This design was run with modified .lib files in place of the original ASAP7 PDK's. Gate delays, capacitances and power were changed (see the excerpt below), so these are not the results of the original ASAP7. The PDK's .lef, .gds and wire RC files are unchanged.

==> src/rtl/pipe_skid_reg_pkg.sv <==
// Shared types and widths for the pipe_skid_reg pipeline stage.
package pipe_skid_reg_pkg;

  localparam int unsigned OCC_W = 2;

  typedef enum logic [1:0] {
    ST_EMPTY = 2'd0,
    ST_ONE   = 2'd1,
    ST_TWO   = 2'd2
  } st_e;

  // Entry count held in each state.
  function automatic logic [OCC_W-1:0] occ_of(input st_e s);
    logic [OCC_W-1:0] occ;
    occ = OCC_W'(0);
    case (s)
      ST_ONE:  occ = OCC_W'(1);
      ST_TWO:  occ = OCC_W'(2);
      default: occ = OCC_W'(0);
    endcase
    return occ;
  endfunction

endpackage

==> src/rtl/pipe_skid_reg_if.sv <==
// Upstream/downstream valid-ready handshake of one pipeline stage.
interface pipe_skid_reg_if #(
  parameter int unsigned WIDTH = 15
);

  logic             in_valid;
  logic             in_ready;
  logic [WIDTH-1:0] in_data;
  logic             out_valid;
  logic             out_ready;
  logic [WIDTH-1:0] out_data;

  modport master (
    output in_valid, in_data, out_ready,
    input  in_ready, out_valid, out_data
  );

  modport slave (
    input  in_valid, in_data, out_ready,
    output in_ready, out_valid, out_data
  );

endinterface

==> src/rtl/pipe_skid_reg_dffe_w.sv <==
// WIDTH-bit register with load enable and asynchronous active-low clear to RST_VAL.
module dffe_w #(
  parameter int unsigned      WIDTH   = 15,
  parameter logic [WIDTH-1:0] RST_VAL = '0
) (
  input  logic             clk,
  input  logic             clrn,
  input  logic             en,
  input  logic [WIDTH-1:0] d,
  output logic [WIDTH-1:0] q
);

  always_ff @(posedge clk or negedge clrn) begin
    if (!clrn) begin
      q <= RST_VAL;
    end else if (en) begin
      q <= d;
    end
  end

endmodule

==> src/rtl/pipe_skid_reg.sv <==
// Pipeline stage register with valid/ready handshake, flush and BUBBLE value.
// PIPE_SKID_REG_SKID_EN adds the skid entry and a registered in_ready.
module pipe_skid_reg
  import pipe_skid_reg_pkg::*;
#(
  parameter int unsigned      WIDTH  = 15,
  parameter logic [WIDTH-1:0] BUBBLE = '0
) (
  input  logic             clk,
  input  logic             clrn,
  input  logic             flush,
  pipe_skid_reg_if.slave   bus,
  output logic [OCC_W-1:0] occupancy
);

  st_e              state;
  st_e              state_nx;
  logic             accept_c;
  logic             deliver_c;
  logic             main_en_c;
  logic [WIDTH-1:0] main_d_c;
  logic [WIDTH-1:0] main_q;
`ifdef PIPE_SKID_REG_SKID_EN
  logic             skid_en_c;
  logic [WIDTH-1:0] skid_q;
  logic             ready_q;
`endif

  assign accept_c  = bus.in_valid & bus.in_ready;
  assign deliver_c = bus.out_valid & bus.out_ready;

  // Next state and load muxes; flush overrides every handshake.
  always_comb begin
    state_nx  = state;
    main_en_c = 1'b0;
    main_d_c  = BUBBLE;
`ifdef PIPE_SKID_REG_SKID_EN
    skid_en_c = 1'b0;
`endif
    if (flush) begin
      state_nx  = ST_EMPTY;
      main_en_c = 1'b1;
      main_d_c  = BUBBLE;
    end else begin
      case (state)
        ST_EMPTY: begin
          if (accept_c) begin
            main_en_c = 1'b1;
            main_d_c  = bus.in_data;
            state_nx  = ST_ONE;
          end
        end
        ST_ONE: begin
          if (accept_c && deliver_c) begin
            main_en_c = 1'b1;
            main_d_c  = bus.in_data;
`ifdef PIPE_SKID_REG_SKID_EN
          end else if (accept_c) begin
            skid_en_c = 1'b1;
            state_nx  = ST_TWO;
`endif
          end else if (deliver_c) begin
            main_en_c = 1'b1;
            main_d_c  = BUBBLE;
            state_nx  = ST_EMPTY;
          end
        end
`ifdef PIPE_SKID_REG_SKID_EN
        ST_TWO: begin
          if (deliver_c) begin
            main_en_c = 1'b1;
            main_d_c  = skid_q;
            state_nx  = ST_ONE;
          end
        end
`endif
        default: state_nx = ST_EMPTY;
      endcase
    end
  end

  always_ff @(posedge clk or negedge clrn) begin
    if (!clrn) begin
      state <= ST_EMPTY;
    end else begin
      state <= state_nx;
    end
  end

  dffe_w #(
    .WIDTH   (WIDTH),
    .RST_VAL (BUBBLE)
  ) u_main (
    .clk  (clk),
    .clrn (clrn),
    .en   (main_en_c),
    .d    (main_d_c),
    .q    (main_q)
  );

`ifdef PIPE_SKID_REG_SKID_EN
  dffe_w #(
    .WIDTH   (WIDTH),
    .RST_VAL (WIDTH'(0))
  ) u_skid (
    .clk  (clk),
    .clrn (clrn),
    .en   (skid_en_c),
    .d    (bus.in_data),
    .q    (skid_q)
  );

  // Ready is a pure flop so back-pressure never reaches upstream in the same cycle.
  always_ff @(posedge clk or negedge clrn) begin
    if (!clrn) begin
      ready_q <= 1'b0;
    end else begin
      ready_q <= (state_nx != ST_TWO);
    end
  end

  assign bus.in_ready = ready_q;
`else
  assign bus.in_ready = clrn & (~bus.out_valid | bus.out_ready);
`endif

  assign bus.out_valid = (state != ST_EMPTY);
  assign bus.out_data  = main_q;
  assign occupancy     = occ_of(state);

endmodule

==> src/flat_wrapper.sv <==
// flat-port wrapper written by rule: the top's interface ports become plain ports
module pipe_skid_reg_flat import pipe_skid_reg_pkg::*;
#(
  parameter int unsigned      WIDTH  = 15,
  parameter logic [WIDTH-1:0] BUBBLE = '0
)
  (clk, clrn, flush, occupancy, bus_in_valid, bus_in_data, bus_out_ready, bus_in_ready, bus_out_valid, bus_out_data);
  pipe_skid_reg_if #(.WIDTH(WIDTH)) bus_i ();
  input  logic clk;
  input  logic clrn;
  input  logic flush;
  output logic [OCC_W-1:0] occupancy;
  input wire logic [$bits(bus_i.in_valid)-1:0] bus_in_valid;
  input wire logic [$bits(bus_i.in_data)-1:0] bus_in_data;
  input wire logic [$bits(bus_i.out_ready)-1:0] bus_out_ready;
  output wire logic [$bits(bus_i.in_ready)-1:0] bus_in_ready;
  output wire logic [$bits(bus_i.out_valid)-1:0] bus_out_valid;
  output wire logic [$bits(bus_i.out_data)-1:0] bus_out_data;
  assign bus_i.in_valid = bus_in_valid;
  assign bus_i.in_data = bus_in_data;
  assign bus_i.out_ready = bus_out_ready;
  assign bus_in_ready = bus_i.in_ready;
  assign bus_out_valid = bus_i.out_valid;
  assign bus_out_data = bus_i.out_data;
  pipe_skid_reg #(.WIDTH(WIDTH), .BUBBLE(BUBBLE)) u_core (.clk(clk), .clrn(clrn), .flush(flush), .bus(bus_i), .occupancy(occupancy));
endmodule
==> config.mk <==
export PLATFORM = asap7
export DESIGN_NAME = pipe_skid_reg_flat
export DESIGN_NICKNAME = d
export VERILOG_FILES = /design/src/rtl/pipe_skid_reg_pkg.sv /design/src/rtl/pipe_skid_reg_if.sv /design/src/rtl/pipe_skid_reg_dffe_w.sv /design/src/rtl/pipe_skid_reg.sv /design/src/flat_wrapper.sv
export SDC_FILE = /design/constraint.sdc
export NUM_CORES = 1
export LEC_CHECK = 0
export BUFFER_PORTS_ARGS = -buffer_cell BUFx4_ASAP7_75t_R
export CAP_MARGIN = 20
export CELL_PAD_IN_SITES_DETAIL_PLACEMENT = 0
export CELL_PAD_IN_SITES_GLOBAL_PLACEMENT = 1
export CORE_MARGIN = 0.75
export CORE_UTILIZATION = 38
export CORNER = TC
export CTS_CLUSTER_SIZE = 30
export DETAILED_ROUTE_END_ITERATION = 12
export GPL_TIMING_DRIVEN = 0
export PLACE_DENSITY_LB_ADDON = 0.25
export SLEW_MARGIN = 20
export SYNTH_ARGS = -nofsm -noshare
export SYNTH_HDL_FRONTEND = slang
export SYNTH_SLANG_ARGS = --single-unit
export TC_NLDM_LIB_FILES = /design/modified/asap7sc7p5t_AO_RVT_TT_nldm_211120.lib /design/modified/asap7sc7p5t_INVBUF_RVT_TT_nldm_220122.lib /design/modified/asap7sc7p5t_OA_RVT_TT_nldm_211120.lib /design/modified/asap7sc7p5t_SIMPLE_RVT_TT_nldm_211120.lib /design/modified/asap7sc7p5t_SEQ_RVT_TT_nldm_220123.lib
==> constraint.sdc <==
# times in ps, capacitances in fF
create_clock -name clk -period 480 [get_ports clk]
set_input_delay 0 -clock clk [delete_from_list [all_inputs] [get_ports clk]]
set_output_delay 0 -clock clk [all_outputs]
set_load 0.5 [all_outputs]
==> asap7_excerpts/config.mk <==
# Some lines of asap7/config.mk
# The design's config.mk overrides what is set with ?=.
export DONT_USE_CELLS          = *x1p*_ASAP7* *xp*_ASAP7*
export DONT_USE_CELLS          += SDF* ICG*
export PLACE_DENSITY ?= 0.60
export MIN_ROUTING_LAYER       ?= M2
export MIN_CLK_ROUTING_LAYER   ?= M4
export MAX_ROUTING_LAYER       ?= M7
==> asap7_excerpts/tech.lef <==
# Some lines of asap7/lef/asap7_tech_1x_201209.lef
LAYER M2
  TYPE ROUTING ;
  DIRECTION HORIZONTAL ;
  WIDTH 0.018 ;
  PITCH 0.045 0.036 ;
END M2
LAYER M3
  TYPE ROUTING ;
  DIRECTION VERTICAL ;
  PITCH 0.036 ;
  WIDTH 0.018 ;
END M3
LAYER M4
  TYPE ROUTING ;
  DIRECTION HORIZONTAL ;
  PITCH 0.048 ;
  WIDTH 0.024 ;
END M4
LAYER M5
  TYPE ROUTING ;
  DIRECTION VERTICAL ;
  PITCH 0.048 ;
  WIDTH 0.024 ;
END M5
LAYER M6
  TYPE ROUTING ;
  DIRECTION HORIZONTAL ;
  PITCH 0.064 ;
  WIDTH 0.032 ;
END M6
LAYER M7
  TYPE ROUTING ;
  DIRECTION VERTICAL ;
  PITCH 0.064 ;
  WIDTH 0.032 ;
  TYPE ROUTING ;
  DIRECTION VERTICAL ;
END M7
# Some lines of asap7/lef/asap7sc7p5t_28_R_1x_220121a.lef
SITE asap7sc7p5t
  CLASS CORE ;
  SIZE 0.054 BY 0.270 ;
END asap7sc7p5t
==> asap7_excerpts/setRC.tcl <==
# Some lines of asap7/setRC.tcl
# Resistance in kohm and capacitance in fF, per um of wire. Final timing uses extracted values instead.
set_layer_rc -layer M2 -resistance 4.62311E-02 -capacitance 1.84542E-01
set_layer_rc -layer M3 -resistance 3.63251E-02 -capacitance 1.53955E-01
set_layer_rc -layer M4 -resistance 2.03083E-02 -capacitance 1.89434E-01
set_layer_rc -layer M5 -resistance 1.93005E-02 -capacitance 1.71593E-01
set_layer_rc -layer M6 -resistance 1.18619E-02 -capacitance 1.76146E-01
set_layer_rc -layer M7 -resistance 1.25311E-02 -capacitance 1.47030E-01
set_wire_rc -signal -resistance 3.23151E-02 -capacitance 1.73323E-01
set_wire_rc -clock -resistance 5.13971E-02 -capacitance 1.44549E-01
==> asap7_excerpts/modified/cells.lib <==
/* modified .lib: these are not the original PDK's values */
/* An excerpt, not the whole library; the values are the modified ones that the flow read. Cells:
   for some kinds of gate, the type with the most instances after synthesis. Some cells of the worst
   setup path after layout are included. Some of that path's arcs have their delay table, with only
   the index points near the path's slews and loads. Where several tables fit an arc's edges, the
   slowest sets its delay; tables that set no delay on this path are left out. The other tables are
   samples, cut to their first index points. Units and nominal conditions, the same in each file,
   are given once. Everything else is left out. */
/* /design/modified/asap7sc7p5t_AO_RVT_TT_nldm_211120.lib (modified) */
library (asap7sc7p5t_AO_RVT_TT_nldm_211120) {
  delay_model : table_lookup;
  capacitive_load_unit (1,ff);
  leakage_power_unit : "1pW";
  time_unit : "1ps";
  voltage_unit : "1V";
  nom_voltage : 0.7;
  lu_table_template (delay_template_7x7_x1) {
    variable_1 : input_net_transition;
    variable_2 : total_output_net_capacitance;
  }
  power_lut_template (power_template_7x7_x1) {
    variable_1 : input_transition_time;
    variable_2 : total_output_net_capacitance;
  }
  cell (AO22x2_ASAP7_75t_R) {
    area : 0.1458;
    leakage_power () {
      value : 250.733;
    }
    pin (Y) {
      direction : output;
      function : "(A1 * A2) + (B1 * B2)";
      timing () {
        related_pin : "B1";
        timing_sense : positive_unate;
        timing_type : combinational;
        when : "(!A1 * A2 * B2)";
        cell_rise (delay_template_7x7_x1) {
          index_1 ("5, 10, 20");
          index_2 ("1.44, 2.88");
          values ( \
            "20.6851, 24.3694", \
            "21.8026, 25.4823", \
            "23.9913, 27.6595" \
          );
        }
      }
      internal_power () {
        related_pin : "B2";
        when : "(!A1 * !A2 * B1)";
        rise_power (power_template_7x7_x1) {
          index_1 ("5, 10, 20");
          index_2 ("1.44, 2.88");
          values ( \
            "0.108291, 0.113584", \
            "0.105766, 0.1107", \
            "0.099918, 0.104739" \
          );
        }
      }
    }
    pin (A1) {
      direction : input;
      capacitance : 0.494888;
    }
    pin (A2) {
      direction : input;
      capacitance : 0.541918;
    }
    pin (B1) {
      direction : input;
      capacitance : 0.529726;
    }
    pin (B2) {
      direction : input;
      capacitance : 0.567344;
    }
  }
}
/* /design/modified/asap7sc7p5t_INVBUF_RVT_TT_nldm_220122.lib (modified) */
library (asap7sc7p5t_INVBUF_RVT_TT_nldm_211120) {
  lu_table_template (delay_template_7x7_x1) {
    variable_1 : input_net_transition;
    variable_2 : total_output_net_capacitance;
  }
  power_lut_template (power_template_7x7_x1) {
    variable_1 : input_transition_time;
    variable_2 : total_output_net_capacitance;
  }
  cell (BUFx2_ASAP7_75t_R) {
    area : 0.0729;
    leakage_power () {
      value : 143.247;
    }
    pin (Y) {
      direction : output;
      function : "A";
    }
    pin (A) {
      direction : input;
      capacitance : 0.42208;
    }
  }
  cell (BUFx6f_ASAP7_75t_R) {
    area : 0.1458;
    pin (Y) {
      direction : output;
      function : "A";
      timing () {
        related_pin : "A";
        timing_sense : positive_unate;
        timing_type : combinational;
        cell_rise (delay_template_7x7_x1) {
          index_1 ("5, 10, 20, 40");
          index_2 ("2.88, 5.76, 11.52");
          values ( \
            "15.4233, 17.9659, 22.431", \
            "17.2409, 19.7782, 24.2497", \
            "20.7118, 23.2388, 27.6918", \
            "25.9458, 28.5502, 33.0521" \
          );
        }
      }
    }
    pin (A) {
      direction : input;
      capacitance : 0.950267;
    }
  }
  cell (INVx1_ASAP7_75t_R) {
    area : 0.04374;
    leakage_power () {
      value : 37.3459;
    }
    pin (Y) {
      direction : output;
      function : "!A";
      timing () {
        related_pin : "A";
        timing_sense : negative_unate;
        timing_type : combinational;
        cell_rise (delay_template_7x7_x1) {
          index_1 ("5, 10");
          index_2 ("0.72, 1.44");
          values ( \
            "8.49579, 12.1047", \
            "10.7002, 14.2876" \
          );
        }
      }
      internal_power () {
        related_pin : "A";
        rise_power (power_template_7x7_x1) {
          index_1 ("5, 10, 20");
          index_2 ("0.72, 1.44, 2.88");
          values ( \
            "0.114281, 0.117272, 0.119292", \
            "0.109263, 0.112084, 0.112948", \
            "0.107503, 0.109286, 0.112831" \
          );
        }
      }
    }
    pin (A) {
      direction : input;
      capacitance : 0.483544;
    }
  }
}
/* /design/modified/asap7sc7p5t_OA_RVT_TT_nldm_211120.lib (modified) */
library (asap7sc7p5t_OA_RVT_TT_nldm_211120) {
  lu_table_template (delay_template_7x7_x1) {
    variable_1 : input_net_transition;
    variable_2 : total_output_net_capacitance;
  }
  cell (OA21x2_ASAP7_75t_R) {
    area : 0.10206;
    leakage_power () {
      value : 149.37;
    }
    pin (Y) {
      direction : output;
      function : "(A1 * B) + (A2 * B)";
      timing () {
        related_pin : "A1";
        timing_sense : positive_unate;
        timing_type : combinational;
        cell_rise (delay_template_7x7_x1) {
          index_1 ("20, 40, 80, 160");
          index_2 ("1.44, 2.88");
          values ( \
            "31.0234, 35.3668", \
            "37.7048, 42.1422", \
            "46.9102, 51.4668", \
            "59.4151, 64.2073" \
          );
        }
      }
    }
    pin (A1) {
      direction : input;
      capacitance : 0.432654;
    }
    pin (A2) {
      direction : input;
      capacitance : 0.456215;
    }
    pin (B) {
      direction : input;
      capacitance : 0.44667;
    }
  }
}
/* /design/modified/asap7sc7p5t_SIMPLE_RVT_TT_nldm_211120.lib (modified) */
library (asap7sc7p5t_SIMPLE_RVT_TT_nldm_211120) {
  lu_table_template (delay_template_7x7_x1) {
    variable_1 : input_net_transition;
    variable_2 : total_output_net_capacitance;
  }
  cell (AND3x4_ASAP7_75t_R) {
    area : 0.20412;
    leakage_power () {
      value : 169.346;
    }
    pin (Y) {
      direction : output;
      function : "(A * B * C)";
      timing () {
        related_pin : "C";
        timing_sense : positive_unate;
        timing_type : combinational;
        cell_rise (delay_template_7x7_x1) {
          index_1 ("5, 10, 20");
          index_2 ("2.88, 5.76");
          values ( \
            "40.2922, 46.3758", \
            "42.0447, 48.1408", \
            "44.9459, 51.0199" \
          );
        }
      }
    }
    pin (A) {
      direction : input;
      capacitance : 1.00486;
    }
    pin (B) {
      direction : input;
      capacitance : 0.962371;
    }
    pin (C) {
      direction : input;
      capacitance : 0.994639;
    }
  }
  cell (TIEHIx1_ASAP7_75t_R) {
    area : 0.04374;
    leakage_power () {
      value : 1.06974;
    }
    pin (H) {
      direction : output;
      function : "1";
    }
  }
}
/* /design/modified/asap7sc7p5t_SEQ_RVT_TT_nldm_220123.lib (modified) */
library (asap7sc7p5t_SEQ_RVT_TT_nldm_220123) {
  lu_table_template (delay_template_7x7) {
    variable_1 : input_net_transition;
    variable_2 : total_output_net_capacitance;
  }
  power_lut_template (passive_power_template_7x1) {
    variable_1 : input_transition_time;
  }
  cell (DFFASRHQNx1_ASAP7_75t_R) {
    area : 0.37908;
    leakage_power () {
      value : 190.446;
    }
    pin (QN) {
      direction : output;
      function : "IQN";
      timing () {
        related_pin : "CLK";
        timing_sense : non_unate;
        timing_type : rising_edge;
        cell_rise (delay_template_7x7) {
          index_1 ("20, 40");
          index_2 ("1.44, 2.88");
          values ( \
            "89.274, 101.636", \
            "97.3407, 109.719" \
          );
        }
      }
    }
    pin (CLK) {
      direction : input;
      capacitance : 0.398093;
      internal_power () {
        when : "(!D * !RESETN * !SETN * !QN)";
        rise_power (passive_power_template_7x1) {
          index_1 ("5, 10, 20");
          values ( \
            "0.232302, 0.229774, 0.225528" \
          );
        }
      }
    }
    pin (D) {
      direction : input;
      capacitance : 0.483044;
    }
    pin (RESETN) {
      direction : input;
      capacitance : 0.636219;
    }
    pin (SETN) {
      direction : input;
      capacitance : 0.928327;
    }
    ff (IQN,IQNN) {
      clear : "!SETN";
      clocked_on : "CLK";
      next_state : "!D";
      preset : "!RESETN";
    }
  }
}
The following results are with the modified .lib, not the original.
* After elaboration in Yosys (flattened, before gate mapping)
Cells that the tools add are included.
** Storage, ports and cells
- Word-level logic and storage cells :: 31
- Output and inout port bits :: 19
- Bits of input ports :: 20
- Bits in registers :: 17
** Operators by class
- Bitwise logic cells :: 5
- Equal/unequal tests :: 5
- Multiplexer cells :: 15
- Reduce and logical (&&, ||, !) cells :: 4
** Operator list (count)
- 15-bit two-way mux :: 3
- 15-bit one-hot mux with 2 select lines :: 1
- 2-bit two-way mux :: 4
- 2-bit one-hot mux with 2 select lines :: 2
- 3-bit by 2-bit inequality test with 1-bit output, second input constant :: 2
- 1-bit two-way mux :: 4
- 1-bit bitwise AND :: 3
- 3-bit inequality test, second input constant :: 1
- 3-bit AND reduction :: 1
- 2-bit by 1-bit equality test with 1-bit output, second input constant :: 1
- 2-bit equality test, second input constant :: 1
- 2-bit zero test :: 1
- 1-bit one-hot mux with 2 select lines :: 1
- 2-bit nonzero test :: 1
- 1-bit logical AND :: 1
- 1-bit inverter :: 1
- 1-bit OR :: 1

* Longest topological paths before layout
- Depth after elaboration :: 9
- Depth in mapped cells :: 5
- Mapped depth without buffers :: 3

* Modules after synthesis
Synthesis repeated with hierarchy kept, for this count alone.
** Second synthesis, totals
- Cells, all modules :: 97
- Area, all modules :: 13.355 um2
** By module, submodules not included
- dffe_w :: sequential area each 5.686 um2, area an instance 9.564 um2, cells an instance 64, times used 1
- pipe_skid_reg :: sequential area each 0.379 um2, area an instance 3.791 um2, cells an instance 33, times used 1

* Worst setup path before layout
OpenSTA, ideal clock, no wires.
- Path type :: flip-flop to flip-flop
- From :: reg u_core.state[0]
- To :: reg u_core.u_main.q[10]
- Arrival time :: 222.3 ps
- Library setup time :: 27.3 ps
- Buffers on the path :: 2
- Required time :: 452.7 ps
- Cell stages (with the launch flop) :: 6
- Path slack :: 230.5 ps
- Period minus slack after synthesis :: 249.5 ps
- Cell sequence :: DFFASRHQNx1 OA21x2 BUFx6f AND3x4 BUFx6f AO22x2
** On the way
- Longest elaborated chain between the ends :: 9
- Elaborated cells on any way between the ends :: 18
- Classes of those cells :: eq/ne: 1; mux: 9; bitwise: 5; reduce/logical: 3
** RTL lines
- start: declaration :: RTL line pipe_skid_reg.sv:16 : st_e state;
- start signal: assignment :: RTL line pipe_skid_reg.sv:86 : state <= state_nx;
- 2-bit nonzero test * :: RTL line pipe_skid_reg.sv:127 : assign bus.out_valid = (state != ST_EMPTY);
- 1-bit inverter * :: RTL line pipe_skid_reg.sv:124 : assign bus.in_ready = clrn & (~bus.out_valid | bus.out_ready);
- 1-bit OR * :: RTL line pipe_skid_reg.sv:124
- 1-bit bitwise AND * :: RTL line pipe_skid_reg.sv:124
- net bus_in_ready :: RTL line flat_wrapper.sv:16 : output wire logic [$bits(bus_i.in_ready)-1:0] bus_in_ready;
- 1-bit bitwise AND * :: RTL line pipe_skid_reg.sv:29 : assign accept_c = bus.in_valid & bus.in_ready;
- 1-bit logical AND :: RTL line pipe_skid_reg.sv:54 : if (accept_c && deliver_c) begin
- 15-bit two-way mux or 1-bit two-way mux (tied branches) :: RTL line pipe_skid_reg.sv:54
- 15-bit one-hot mux with 2 select lines or 1-bit one-hot mux with 2 select lines (tied branches) :: RTL line pipe_skid_reg.sv:45 : case (state)
- 15-bit two-way mux or 1-bit two-way mux (tied branches) :: RTL line pipe_skid_reg.sv:40 : if (flush) begin
- end signal: assignment :: RTL line pipe_skid_reg_dffe_w.sv:15 : q <= RST_VAL;
- end signal: assignment :: RTL line pipe_skid_reg_dffe_w.sv:17 : q <= d;
- end: declaration :: RTL line pipe_skid_reg_dffe_w.sv:10 : output logic [WIDTH-1:0] q
Mark *: on every way through the listed nets, which the timed path passes. The rest lies on a longest branch.
A chain may end at the register's enable or synchronous reset.

* Worst setup path in the final report
- From :: reg u_core.state[0]
- To :: reg u_core.u_main.q[14]
** On the way
- Longest elaborated chain between the ends :: 9
- Elaborated cells on any way between the ends :: 18
- Classes of those cells :: eq/ne: 1; mux: 9; bitwise: 5; reduce/logical: 3
** RTL lines (RTL line)
- 2-bit nonzero test :: pipe_skid_reg.sv:127
- 1-bit inverter :: pipe_skid_reg.sv:124
- 1-bit OR :: pipe_skid_reg.sv:124
- 1-bit bitwise AND :: pipe_skid_reg.sv:124
- 1-bit bitwise AND :: pipe_skid_reg.sv:29
- 1-bit logical AND :: pipe_skid_reg.sv:54
- 15-bit two-way mux or 1-bit two-way mux (tied branches) :: pipe_skid_reg.sv:54
- 15-bit one-hot mux with 2 select lines or 1-bit one-hot mux with 2 select lines (tied branches) :: pipe_skid_reg.sv:45
- 15-bit two-way mux or 1-bit two-way mux (tied branches) :: pipe_skid_reg.sv:40
Several ways; a longest one is shown, not always the timed one.

* Use of the excerpt's cells after synthesis
** Cells by type
- INVx1 :: count 17, area of all instances 0.744 um2
- DFFASRHQNx1 :: count 16, area of all instances 6.065 um2
- AO22x2 :: count 10, area of all instances 1.458 um2
- BUFx2 :: count 3, area of all instances 0.219 um2
- BUFx6f :: count 2, area of all instances 0.292 um2
- AND3x4 :: count 1, area of all instances 0.204 um2
- OA21x2 :: count 1, area of all instances 0.102 um2
- TIEHIx1 :: count 1, area of all instances 0.044 um2
- types not in the excerpt (6) :: count 11, area of all instances 1.239 um2
- all cells :: count 62, area of all instances 10.366 um2

* Worst setup path after layout, arc by arc
With extracted wires. A load is pins plus wire; the timer also models wire resistance, so a delay can differ from the table's value at that load.
** Launch
- Path type :: flip-flop to flip-flop
- Launch clock arrival :: 43.4 ps
** Arcs
- DFFASRHQNx1 :: arc CLK to QN, transitions rise to rise, wire delay to the input 0.0 ps, slew at the input 27.0 ps, output load 2.59 fF, cell delay 101.8 ps, arrival at the output 145.1 ps
- OA21x2 :: arc A1 to Y, transitions rise to rise, wire delay to the input 0.3 ps, slew at the input 53.9 ps, output load 0.97 fF, cell delay 39.4 ps, arrival at the output 184.9 ps
- BUFx6f :: arc A to Y, transitions rise to rise, wire delay to the input 0.0 ps, slew at the input 13.3 ps, output load 1.63 fF, cell delay 17.3 ps, arrival at the output 202.2 ps
- AND3x4 :: arc C to Y, transitions rise to rise, wire delay to the input 0.1 ps, slew at the input 7.1 ps, output load 4.08 fF, cell delay 43.2 ps, arrival at the output 245.6 ps
- BUFx6f :: arc A to Y, transitions rise to rise, wire delay to the input 1.1 ps, slew at the input 25.6 ps, output load 7.36 fF, cell delay 25.7 ps, arrival at the output 272.4 ps
- AO22x2 :: arc B1 to Y, transitions rise to rise, wire delay to the input 0.3 ps, slew at the input 16.6 ps, output load 0.77 fF, cell delay 21.5 ps, arrival at the output 294.2 ps
** End of the path
- Arrival time :: 294.3 ps
- Required time :: 501.9 ps
- Path slack :: 207.6 ps

The following results are with the modified .lib, not the original.
==> summary.txt <==
Outcome
  • Outcome: finished clean

STA
  • Final period util: 56.76%
  • Highest Clock Rate: 3671 MHz
  • Post-Route Skew: 2.615 ps
  • Final setup vio count: 0
  • Unrepaired setup endpoints after global routing: no
  • Worst Tran Pin Value: 63.89 ps
  • Max-slew violation count: 0
  • Worst slew margin: 80.04%
  • Final Hold Viols: 0
  • Final setup TNS: 0 ps
  • Final min period: 272.4 ps

Synth
  • Syn Inst Count: 62
  • Seq cells post-synth: 16
  • Yosys top cell area share: 58.51%
  • Dominant synthesized flop cell: DFFASRHQNx1
  • Seq/Total Area, Yosys: 58.51%
  • Synth unique cells: 14
  • Top post-synthesis cells by area: DFFASRHQNx1 (59%), AO22x2 (14%), AO22x1 (7.6%)
  • Synth warnings: 1
  • Xor/xnor share of the synthesized area: 0%
  • Cell Area, Synth: 10.37 sq um
  • Post-synthesis adder-cell area fraction: 0%
  • Compound-gate portion of the synthesized area: 24.33%
  • Avg Cell Area, Syn: 0.1672 sq um
  • Count leader, synth: INVx1
  • Async set-reset flop share out of synthesis: 100.0%
  • Largest family of logic cells by synthesized area: compound AO/OA/AOI/OAI gates
  • Synth area leader: DFFASRHQNx1
  • Commonest cells post-synth: INVx1 (17), DFFASRHQNx1 (16), AO22x2 (10)
  • Simple-Gate Fraction of Synth Area: 3.657%

CTS
  • H-tree depth: 1
  • CTS tree: built
  • Clock tree sinks: 16
  • Clock latency on the worst-skew pair: 43 ps
  • TritonCTS buffer count: 3
  • CTS max path bufs: 2
  • CTS clk-pin slew, worst paths: 27 ps
  • CTS root buf: BUFx2

Power
  • Total chip power: 0.00005804 W
  • Max IR drop VDD: 1.669 mV
  • Static Leak: 15.44 nW
  • Power Dens Cells: 3018 nW/um^2

Layout
  • Ant diodes: 0
  • Final nets: 180
  • Fraction of layout cells with a size suffix above 1: 63.52%
  • Multi-input logic area: 2.901 sq um
  • Layout area overhead: 85.52%
  • Post-route design area: 19.23 sq um
  • Filler Cells Inserted: 154
  • Sequential Area: 6.065 sq um

Floorplan
  • Core Footprint: 26.59 sq um
  • IO Pins: 39
  • Die Height: 6.723 um
  • FP Rows: 19
  • Initial core utilization: 38.98%
  • Die width: 6.723 um
  • Die Area: 45.20 sq um

Setup path
  • Cell mode on critical path: BUFx6f
  • Required @ worst endpoint: 502 ps
  • Setup Crit Path Kind: reg -> reg
  • Crit-path slowest cell: DFFASRHQNx1
  • CP startpoint: u_core.state[0]
  • Slowest stage delay, CP: 102 ps
  • Critical path fanouts, max: 10
  • Crit path launch type: register
  • Critical Path AT: 294 ps
  • Worst Setup End Kind: register
  • Crit-path cells: OA21x2, BUFx6f, AND3x4, BUFx6f, AO22x2
  • Worst R2R Start: u_core.state[0]

Route
  • Drt first pass iters: 3
  • DRC violations left: 0
  • Initial drt markers: 15
  • Via count: 973
  • Post-route ant nets: 0
  • Final wirelength: 244 um
  • WL per Instance: 1.239 um
  • Vias/cell: 4.939

Place
  • IO Port Bufs: 37
  • HPWL Detailed: 158.5 um
  • Placer Congestion: 0.4897
  • Placed Instance Area: 15.91 sq um

Global route
  • Total GRT Usage: 7.738%
  • First-pass GRT wire length: 426 um
  • Total grt overflow: 0
  • Largest net degree at the start of global routing: 17
  • Number of global-route vias before repair: 1027

Worst hold path
  • Hold Crit Start: bus_in_data[4]
  • Tightest Hold Check Type: in -> reg

Job
  • Max Cap Viol: 0
## registers in the layout (all words and copies together), names as in the netlist
signal and cells:
u_core.u_main.q 15, u_core.state 1
## per-layer routing
| metal | global-route usage, % | vias to the layer above | wire length, um |
|---|---|---|---|
| M1 | - | 374 | - |
| M2 | 14.77 | 503 | 83 |
| M3 | 16.42 | 70 | 121 |
| M4 | 2.838 | 26 | 23 |
| M5 | 3.854 | 0 | 16 |
| M6 | 0 | 0 | 0 |
| M7 | 0 | - | 0 |
## final timing paths
path                                       end  slack, ps  cells after the start
min in group asynchronous   u_core.u_main.q[9]         15                      5
max reg2reg                u_core.u_main.q[14]        208                      5
max                        u_core.u_main.q[14]        208                      5
max in group asynchronous   u_core.u_main.q[1]        438                      5
min reg2reg                 u_core.u_main.q[2]         89                      2
min                         u_core.u_main.q[4]          6                      4
## layout by cell type (no fill, tap or decap)
cell type	n
BUFx4f	1
TIELOx1	1
OA21x2	1
BUFx6f	2
AO22x1	6
INVx2	1
AOI211x1	1
AND2x2	1
AO22x2	10
AND3x1	1
DFFASRHQNx1	16
INVx1	17
BUFx2	47
BUFx4	37
TIEHIx1	16
AND3x4	1
## cells by family (layout without fill, tap and decap cells)
family | count (synthesis) | after routing
compound gates | 18 | 18
buf+inv | 23 | 105
flops | 16 | 16
other cells | 2 | 17
simple gates | 3 | 3
## final cells by class
class	instances	area share, %
buffer	5	2.654
inverter	18	4.170
tie	17	3.867
clock buffer	4	1.744
timing repair buffer	78	35.18
sequential	16	31.54
tap	38	5.762
multi-input combinational	21	15.09
## where the power goes
group	leakage (nW)	internal (W)	total [W]	switching [W]
sequential	1.57	0.0000230	0.0000235	0.000000535
combinational	13.5	0.00000957	0.0000168	0.00000723
clock	0.358	0.00000684	0.0000177	0.0000109
## critical path: cells and delay by family, from the launching register on
kind,cells,cell delay (ps)
compound gates,2,61
simple gates,1,43
buf+inv,2,43
flops,1,102
## per-stage QoR
stage	std cells	util [%]	hold WS [ps]	worst slack (ps)
floorplan	77	-	-30.69	230.5
global placement	152	59.81	-2.339	218.5
detailed placement	152	59.81	-2.354	219.5
CTS	197	72.31	5.404	210.9
global route	197	72.31	2.977	201.0
finish	197	72.31	5.631	207.6
## repair_timing
action | CTS | global route
setup buffers | 0 | 0
hold buffers | 41 | 0
gates resized for setup | 0 | 0
hold endpoints to repair | 32 | 0
No activity file was read; power rests on OpenSTA's default activity.
